**src/rtl/life_gen_engine.sv**
```systemverilog
// rtl/life_gen_engine.sv - Game-of-Life engine: one-cell-per-clock scan into a shadow board, atomic commit.
// Optional toroidal neighbourhood when LIFE_GEN_WRAP_EN is defined.
module life_gen_engine #(
    parameter int W_LOG2         = 3,
    parameter int H_LOG2         = 3,
    parameter int FRAMES_PER_GEN = 60,
    parameter logic [(1 << (W_LOG2 + H_LOG2))-1:0] SEED = 64'h0A30_1548_1148_1148
) (
    input  logic                     clk,
    input  logic                     rst_n,
    input  logic                     frame_tick,
    input  logic                     run,
    input  logic                     reload,
    input  logic [W_LOG2+H_LOG2-1:0] rd_addr,
    output logic                     rd_cell,
    output logic                     busy,
    output logic                     gen_done,
    output logic [7:0]               gen_count
);
    localparam int AW   = W_LOG2 + H_LOG2;
    localparam int SIZE = 1 << AW;
    localparam int FCW  = (FRAMES_PER_GEN > 1) ? $clog2(FRAMES_PER_GEN) : 1;
    localparam logic [FCW-1:0] FC_LAST = FCW'(FRAMES_PER_GEN - 1);

    typedef enum logic [1:0] {IDLE, SCAN, COMMIT} state_t;

    state_t            state_q, state_d;
    logic [SIZE-1:0]   cur_q, cur_d;
    logic [SIZE-1:0]   nxt_q, nxt_d;
    logic [FCW-1:0]    frame_cnt_q, frame_cnt_d;
    logic [AW-1:0]     idx_q, idx_d;
    logic [7:0]        gen_count_q, gen_count_d;

    logic [H_LOG2-1:0] row, nr;
    logic [W_LOG2-1:0] col, nc;
    logic [3:0]        n_cnt;
    logic              in_board;
    logic              new_cell;

    // Neighbour offsets use truncating arithmetic so wrap-around is free.
    always_comb begin
        row      = idx_q[AW-1:W_LOG2];
        col      = idx_q[W_LOG2-1:0];
        n_cnt    = 4'd0;
        nr       = '0;
        nc       = '0;
        in_board = 1'b0;
        for (int dr = 0; dr < 3; dr++) begin
            for (int dc = 0; dc < 3; dc++) begin
                if (!(dr == 1 && dc == 1)) begin
                    nr = row + H_LOG2'(dr) - H_LOG2'(1);
                    nc = col + W_LOG2'(dc) - W_LOG2'(1);
`ifdef LIFE_GEN_WRAP_EN
                    in_board = 1'b1;
`else
                    in_board = !((dr == 0 && row == '0) || (dr == 2 && &row) ||
                                 (dc == 0 && col == '0) || (dc == 2 && &col));
`endif
                    if (in_board && cur_q[{nr, nc}]) begin
                        n_cnt = n_cnt + 4'd1;
                    end
                end
            end
        end
        new_cell = (n_cnt == 4'd3) || (cur_q[idx_q] && n_cnt == 4'd2);
    end

    always_comb begin
        state_d     = state_q;
        cur_d       = cur_q;
        nxt_d       = nxt_q;
        frame_cnt_d = frame_cnt_q;
        idx_d       = idx_q;
        gen_count_d = gen_count_q;
        case (state_q)
            IDLE: begin
                if (frame_tick && run) begin
                    if (frame_cnt_q == FC_LAST) begin
                        frame_cnt_d = '0;
                        idx_d       = '0;
                        state_d     = SCAN;
                    end else begin
                        frame_cnt_d = frame_cnt_q + FCW'(1);
                    end
                end
            end
            SCAN: begin
                nxt_d[idx_q] = new_cell;
                idx_d        = idx_q + AW'(1);
                if (&idx_q) begin
                    state_d = COMMIT;
                end
            end
            COMMIT: begin
                cur_d       = nxt_q;
                gen_count_d = gen_count_q + 8'd1;
                state_d     = IDLE;
            end
            default: state_d = IDLE;
        endcase
        // Reload overrides everything, including a coincident frame tick.
        if (reload) begin
            cur_d       = SEED;
            state_d     = IDLE;
            frame_cnt_d = '0;
            idx_d       = '0;
            gen_count_d = 8'd0;
        end
    end

    always_ff @(posedge clk or negedge rst_n) begin
        if (!rst_n) begin
            state_q     <= IDLE;
            cur_q       <= SEED;
            nxt_q       <= '0;
            frame_cnt_q <= '0;
            idx_q       <= '0;
            gen_count_q <= 8'd0;
        end else begin
            state_q     <= state_d;
            cur_q       <= cur_d;
            nxt_q       <= nxt_d;
            frame_cnt_q <= frame_cnt_d;
            idx_q       <= idx_d;
            gen_count_q <= gen_count_d;
        end
    end

    assign rd_cell   = cur_q[rd_addr];
    assign busy      = (state_q != IDLE);
    assign gen_done  = (state_q == COMMIT);
    assign gen_count = gen_count_q;
endmodule

```
**config.mk**
```make
export PLATFORM = ihp-sg13g2
export DESIGN_NAME = life_gen_engine
export DESIGN_NICKNAME = d
export VERILOG_FILES = /design/src/rtl/life_gen_engine.sv
export SDC_FILE = /design/constraint.sdc
export NUM_CORES = 1
export LEC_CHECK = 0
export BUFFER_PORTS_ARGS = -buffer_cell sg13g2_buf_2
export CORE_AREA = 20 20 235 238
export DETAILED_ROUTE_END_ITERATION = 7
export DIE_AREA = 0 0 255 258
export GPL_TIMING_DRIVEN = 0
export SLEW_MARGIN = 10
export SYNTH_ARGS = -nofsm -noshare
export SYNTH_HDL_FRONTEND = slang
export SYNTH_SLANG_ARGS = --single-unit
```
**constraint.sdc**
```tcl
create_clock -name clk -period 5.1 [get_ports clk]
set_clock_uncertainty 0.1 [all_clocks]
set_input_delay 0.51 -clock clk [delete_from_list [all_inputs] [get_ports clk]]
set_output_delay 0.51 -clock clk [all_outputs]
set_load 0.005 [all_outputs]
```
==> results.py, run 1 <==
metrics = {
    "run_status": {
        "status": "finished with violations",
        "violations": "fanout limit",
    },
    "finish": {
        "layout-drive-gt1-share_pct": 8.69,
        "stdcell_count": 1393,
        "fill_cells": 2785,
        "fin_util_pct": 45.6,
        "regArea_um2": 7350,
        "multi_input_comb_area_um2": 9300,
        "final_nets": 1396,
        "diodes": 0,
        "area_growth_pct": 13.9,
    },
    "floorplanning": {
        "fp.dieW_um": 255,
        "start_util_pct": 40.0,
        "nWellTaps": 0,
        "dieArea_um2": 65800,
        "core_area_um2": 45400,
        "dieHeight_um": 258,
        "fp-row-count": 56,
        "io_pins": 22,
    },
    "logic_synthesis": {
        "synth_top_cell_area_share_pct": 40.5,
        "synthXorXnorAreaFrac_pct": 1.36,
        "synth_area_um2": 18200,
        "synthMuxAreaShare_pct": 8.79,
        "syn_avg_cell_area_um2": 15.1,
        "yosys.cell_types.count": 36,
        "ys_ff_latch": 150,
        "synth.yosys.warnings": 1,
        "synthSimpleGateAreaFrac_pct": 22.6,
        "synth-compound-area-share_pct": 18.4,
        "syn_nets": 1216,
        "yosysSeqAreaShare_pct": 40.5,
        "synthTopCellsByArea": "dfrbpq_1 (40%), o21ai_1 (9.1%), nand2_1 (7.7%)",
        "synthCells": 1205,
        "synth_top_area_cell": "dfrbpq_1",
        "synth_comb_area_leader": "simple AND/OR/NAND/NOR gates",
    },
    "routing": {
        "drt.antenna.violating_nets": 0,
        "wirelength_um": 52700,
        "wl_per_cell_um": 37.8,
        "wirelength_metal2_um": 23100,
        "first_iter_violations": 876,
        "dr.pass1.iters": 7,
        "vias": 10300,
        "drc": 0,
        "wl_metal4_um": 5800,
        "vias_per_cell": 7.39,
        "wl_metal3_um": 23500,
    },
    "clock_network": {
        "clk_path_buf_depth": 3,
        "postCtsSetupBuffers": 0,
        "cts_max_level": 5,
        "clkTransAtPathRegs_ns": 0.03,
        "cts_made_buffers": 49,
        "cts.sinks": 150,
        "cts_tree": "done",
        "cts_hold_buf": 0,
        "post_cts_resized": 0,
        "clk_latency_ns": 0.38,
        "root_buffer": "buf_8",
    },
    "sta": {
        "fin_crit_sh_pct": 91.5,
        "setup_violations": 0,
        "rsz0062_at_grt": "false",
        "drv_slew": 0,
        "timing.slew.headroom_pct": 56.2,
        "hold_viol_final": 0,
        "max_freq_ghz": 0.214,
        "worstMarginPinSlew_ns": 1.10,
        "setup-tns-final_ns": 0,
        "fanout_violations": 1,
        "hold_ws_ns": 0.184,
        "fin_crit_ns": 4.67,
    },
    "global_route": {
        "antenna_found_initial": 0,
        "grt_use_total_pct": 10.6,
        "first_global_vias": 10300,
        "grt_max_degree": 17,
        "overflow": 0,
        "grt_pass1_wl_um": 78100,
    },
    "worst_hold_path": {
        "min_from": "nxt_q[3]$_DFFE_PN0P_",
        "min_path_type": "flop to flop",
    },
    "setup_path": {
        "cpMaxStageDelayCell": "nor2_1",
        "cp_common_cell": "buf_1",
        "cp-end-kind": "flop",
        "worst-path-buf-inv": 13,
        "critPathMaxStageDelay_ns": 0.36,
        "cp-start-kind": "flop",
        "timing.critical_path.arrival_ns": 4.81,
        "critical_path_peak_fanout": 8,
        "cp_data_required_time_ns": 5.24,
        "timing_worst_setup_path_type": "flop to flop",
        "startpoint": "idx_q[1]$_DFFE_PN0P_",
        "path_delay_family": "buffers and inverters",
        "r2r_start": "idx_q[1]$_DFFE_PN0P_",
        "regToRegSetupSlack_ns": 0.43,
    },
    "placed_design": {
        "io_buffers": 17,
        "place_congestion": 0.646,
        "dpl.hpwl_um": 41100,
        "dp.cells": 1334,
    },
    "flow_run": {
        "drv_cap": 0,
    },
    "power_and_ir_drop": {
        "pwr_density_cell_nw_per_um2": 147,
        "p_leak_uw": 1.64,
        "peakVddDrop_mv": 2.97,
    },
}
-- layout by cell type, fill, tap and decap left out, types with 16 or more instances in the layout --
| cell type | netlist | layout |
|---|---|---|
| nand2_1 | 193 | 193 |
| o21ai_1 | 182 | 182 |
| buf_1 | 65 | 176 |
| dfrbpq_1 | 150 | 150 |
| a21oi_1 | 103 | 103 |
| nor2_1 | 98 | 98 |
| inv_1 | 34 | 44 |
| nand4_1 | 44 | 44 |
| buf_8 | 8 | 41 |
| buf_2 | 18 | 36 |
| nand3_1 | 34 | 34 |
| a22oi_1 | 33 | 33 |
| mux4_1 | 30 | 30 |
| nand2b_1 | 28 | 28 |
| mux2_1 | 25 | 25 |
| buf_16 | 8 | 24 |
| and2_1 | 23 | 23 |
| nor2b_1 | 17 | 17 |
| a221oi_1 | 16 | 16 |
-- logic make-up after synthesis --
| family | Yosys count |
|---|---|
| multiplexers | 55 |
| buffers and inverters | 144 |
| AO/OA/AOI/OAI | 347 |
| AND/OR/NAND/NOR | 492 |
| flip-flops | 150 |
| XOR/XNOR | 17 |
-- cell usage after synthesis --
cell type / count
nand2_1: 193
inv_2: 2
a21oi_2: 1
nand3b_1: 7
nand4_1: 44
nand2_2: 1
nor2_2: 3
or3_1: 2
and2_2: 1
nor2_1: 98
inv_1: 34
or2_1: 15
nor2b_2: 1
buf_8: 8
mux2_1: 25
a21o_1: 12
xor2_1: 6
xnor2_1: 11
nor2b_1: 17
mux4_1: 30
dfrbpq_1: 150
a21oi_1: 103
and2_1: 23
nor3_2: 2
nor3_1: 15
buf_2: 18
buf_16: 8
and3_1: 5
and4_1: 3
buf_4: 9
o21ai_1: 182
a221oi_1: 16
nand2b_1: 28
nand3_1: 34
buf_1: 65
a22oi_1: 33
-- layer usage --
layer   share of wire (%)  GRT usage, %  vias to the layer above
Metal3                 45          16.9                      653
Metal1                  -             -                     4748
Metal5               0.68         0.193                        -
Metal2                 44          25.0                     4857
Metal4                 11          1.38                       31
-- worst min-delay path, delay by kind of cell, from the launching register on --
kind	cells	cell delay, ns
AND/OR/NAND/NOR	1	0.04
flip-flops	1	0.17
AO/OA/AOI/OAI	1	0.04
-- power breakdown --
group	switching, µW	internal (µW)	total, µW
Combinational	39.3	25.3	64.7
Clock	439	936	1380
Sequential	0.546	1590	1590
-- sequential cells by signal, indices dropped and copies added, names as in the netlist --
name / flops
cur_q: 64
state_q: 2
gen_count: 8
nxt_q: 64
frame_cnt_q: 6
idx_q: 6
-- per-stage QoR --
step | area [µm²] | power [µW] | worst slack [ns]
floorplan | 18200 | 1640 | 2.65
global placement | 18300 | 1670 | 2.00
detailed placement | 19100 | 1670 | 0.286
CTS | 20700 | 3030 | 0.217
global route | 20700 | 3100 | 0.133
finish | 20700 | 3030 | 0.432
-- final cells by class --
class | instances | share of cell area, %
plain buffers | 108 | 6.37
multi-input cells | 911 | 44.9
clock inverters | 10 | 0.263
inverters | 36 | 0.965
flip-flops and latches | 150 | 35.5
repair buffers | 129 | 4.68
clock buffers | 49 | 7.27
-- final timing paths --
check | to | cells past startpoint
worst max register to register | nxt_q[25]$_DFFE_PN0P_ | 26
worst min-delay path | nxt_q[3]$_DFFE_PN0P_ | 2
max in group asynchronous | nxt_q[7]$_DFFE_PN0P_ | 5
worst max-delay path | nxt_q[25]$_DFFE_PN0P_ | 26
min in group asynchronous | idx_q[5]$_DFFE_PN0P_ | 1
worst min register to register | nxt_q[3]$_DFFE_PN0P_ | 2
No activity file was read; power rests on OpenSTA's default activity.
==> run 2, diff against run 1 <==
--- a/config.mk
+++ b/config.mk
@@ -10,6 +10,7 @@
 export DETAILED_ROUTE_END_ITERATION = 7
 export DIE_AREA = 0 0 255 258
 export GPL_TIMING_DRIVEN = 0
+export RECOVER_POWER = 100
 export SLEW_MARGIN = 10
 export SYNTH_ARGS = -nofsm -noshare
 export SYNTH_HDL_FRONTEND = slang
==> results.py, run 2 (synthesized netlist as in run 1, its figures left out) <==
metrics = {
    "run_status": {
        "status": "finished with violations",
        "violations": "fanout limit",
    },
    "placed_design": {
        "place_congestion": 0.646,
        "io_buffers": 17,
        "place_area_um2": 19100,
        "dpl.hpwl_um": 41100,
    },
    "floorplanning": {
        "core_area_um2": 45400,
        "fp-row-count": 56,
        "dieArea_um2": 65800,
        "nWellTaps": 0,
        "io_pins": 22,
        "start_util_pct": 40.0,
        "dieHeight_um": 258,
        "fp.dieW_um": 255,
    },
    "clock_network": {
        "clk_path_buf_depth": 3,
        "cts_hold_buf": 0,
        "cts_max_level": 5,
        "cts_tree": "done",
        "clk_latency_ns": 0.38,
        "clkTransAtPathRegs_ns": 0.03,
        "root_buffer": "buf_8",
        "cts.sinks": 150,
        "cts_made_buffers": 49,
    },
    "sta": {
        "fanout_violations": 1,
        "timing.slew.headroom_pct": 56.4,
        "setup-tns-final_ns": 0,
        "fin_crit_ns": 4.73,
        "fin_crit_sh_pct": 92.7,
        "rsz0062_at_grt": "false",
        "max_freq_ghz": 0.212,
        "hold_viol_final": 0,
        "setup_violations": 0,
        "worstMarginPinSlew_ns": 1.09,
        "drv_slew": 0,
    },
    "global_route": {
        "antenna_found_initial": 0,
        "grt_pass1_wl_um": 78100,
        "overflow": 0,
        "grt_max_degree": 17,
        "grt_use_total_pct": 10.6,
        "first_global_vias": 10300,
    },
    "power_and_ir_drop": {
        "p_leak_uw": 1.65,
        "peakVddDrop_mv": 2.97,
        "pwr_density_cell_nw_per_um2": 147,
    },
    "setup_path": {
        "cp-start-kind": "flop",
        "cp_common_cell": "buf_1",
        "timing.critical_path.arrival_ns": 4.87,
        "critPathMaxStageDelay_ns": 0.37,
        "cp_data_required_time_ns": 5.24,
        "cp-end-kind": "flop",
        "timing_worst_setup_path_type": "flop to flop",
        "cpMaxStageDelayCell": "nor2_1",
        "critical_path_peak_fanout": 8,
    },
    "finish": {
        "fill_cells": 2793,
        "final_common_cell": "buf_1",
        "final_cell_mix": "buf_1 (195), nand2_1 (193), o21ai_1 (182)",
        "final_area_um2": 20600,
        "fin_util_pct": 45.3,
        "diodes": 0,
        "area_growth_pct": 13.4,
        "final_nets": 1396,
        "layout-drive-gt1-share_pct": 7.32,
    },
    "routing": {
        "drt.antenna.violating_nets": 0,
        "first_iter_violations": 827,
        "dr.pass1.iters": 6,
        "drc": 0,
        "wl_per_cell_um": 37.8,
        "wirelength_um": 52700,
        "vias": 10300,
        "vias_per_cell": 7.42,
    },
    "worst_hold_path": {
        "min_path_type": "flop to flop",
    },
    "flow_run": {
        "drv_cap": 0,
    },
}
## run 2: cell types whose count changed in the layout (fill, tap and decap cells not counted)
cell / delta
buf_1: +19
buf_2: -14
buf_8: -4
buf_4: -1
## run 2: report_power, final
group | internal, µW | total [µW] | switching [µW]
Sequential | 1590 | 1590 | 0.546
Combinational | 25.0 | 64.2 | 39.1
Clock | 936 | 1380 | 438
Total | 2550 | 3030 | 478
## run 2: area by class of cell
type | count | area, µm² | area share, %
multi-input combinational | 911 | 9300 | 45.1
timing repair buffer | 129 | 947 | 4.60
buffer | 108 | 1240 | 6.03
clock inverter | 10 | 54.4 | 0.264
sequential | 150 | 7350 | 35.7
inverter | 36 | 200 | 0.969
clock buffer | 49 | 1500 | 7.30
## run 2: path summary, 6_finish.rpt
kind	start	to	slack, ns	depth (start not counted)
worst max register to register	idx_q[1]$_DFFE_PN0P_	nxt_q[25]$_DFFE_PN0P_	0.37	26
worst min-delay path	nxt_q[24]$_DFFE_PN0P_	nxt_q[24]$_DFFE_PN0P_	0.18	2
worst min register to register	nxt_q[24]$_DFFE_PN0P_	nxt_q[24]$_DFFE_PN0P_	0.18	2
min in group asynchronous	rst_n	idx_q[5]$_DFFE_PN0P_	0.29	1
max in group asynchronous	rst_n	nxt_q[7]$_DFFE_PN0P_	3.57	5
worst max-delay path	idx_q[1]$_DFFE_PN0P_	nxt_q[25]$_DFFE_PN0P_	0.37	26
## run 2: through the flow
| stage | setup slack, ns | hold WS, ns | std cells | power (µW) |
|---|---|---|---|---|
| 2_1_floorplan | 2.65 | 0.163 | 1205 | 1640 |
| 3_3_place_gp | 2.00 | 0.172 | 1222 | 1670 |
| 3_5_place_dp | 0.286 | 0.176 | 1334 | 1670 |
| 6_report | 0.374 | 0.184 | 1393 | 3030 |
| 5_1_grt | 0.0664 | 0.202 | 1393 | 3100 |
| 4_1_cts | 0.217 | 0.183 | 1393 | 3030 |
## run 2: what timing repair did
item / in CTS / in global routing
setup endpoints to repair: 0 / 48
gates resized for setup: 0 / 1
setup buffers: 0 / 0
## run 2: metal layers
layer,vias up,global-route usage (%),wire length (µm)
Metal1,4750,-,-
Metal2,4867,25.0,23100
Metal3,680,16.9,23400
Metal4,37,1.38,5650
Metal5,-,0.193,501
## run 2: critical path: cells and delay by family (launching register included)
kind	cells	cell delay [ns]
xor+xnor	3	0.41
buf+inv	13	2.43
compound gates	5	0.53
simple gates	4	0.77
flops	1	0.20
mux	1	0.13
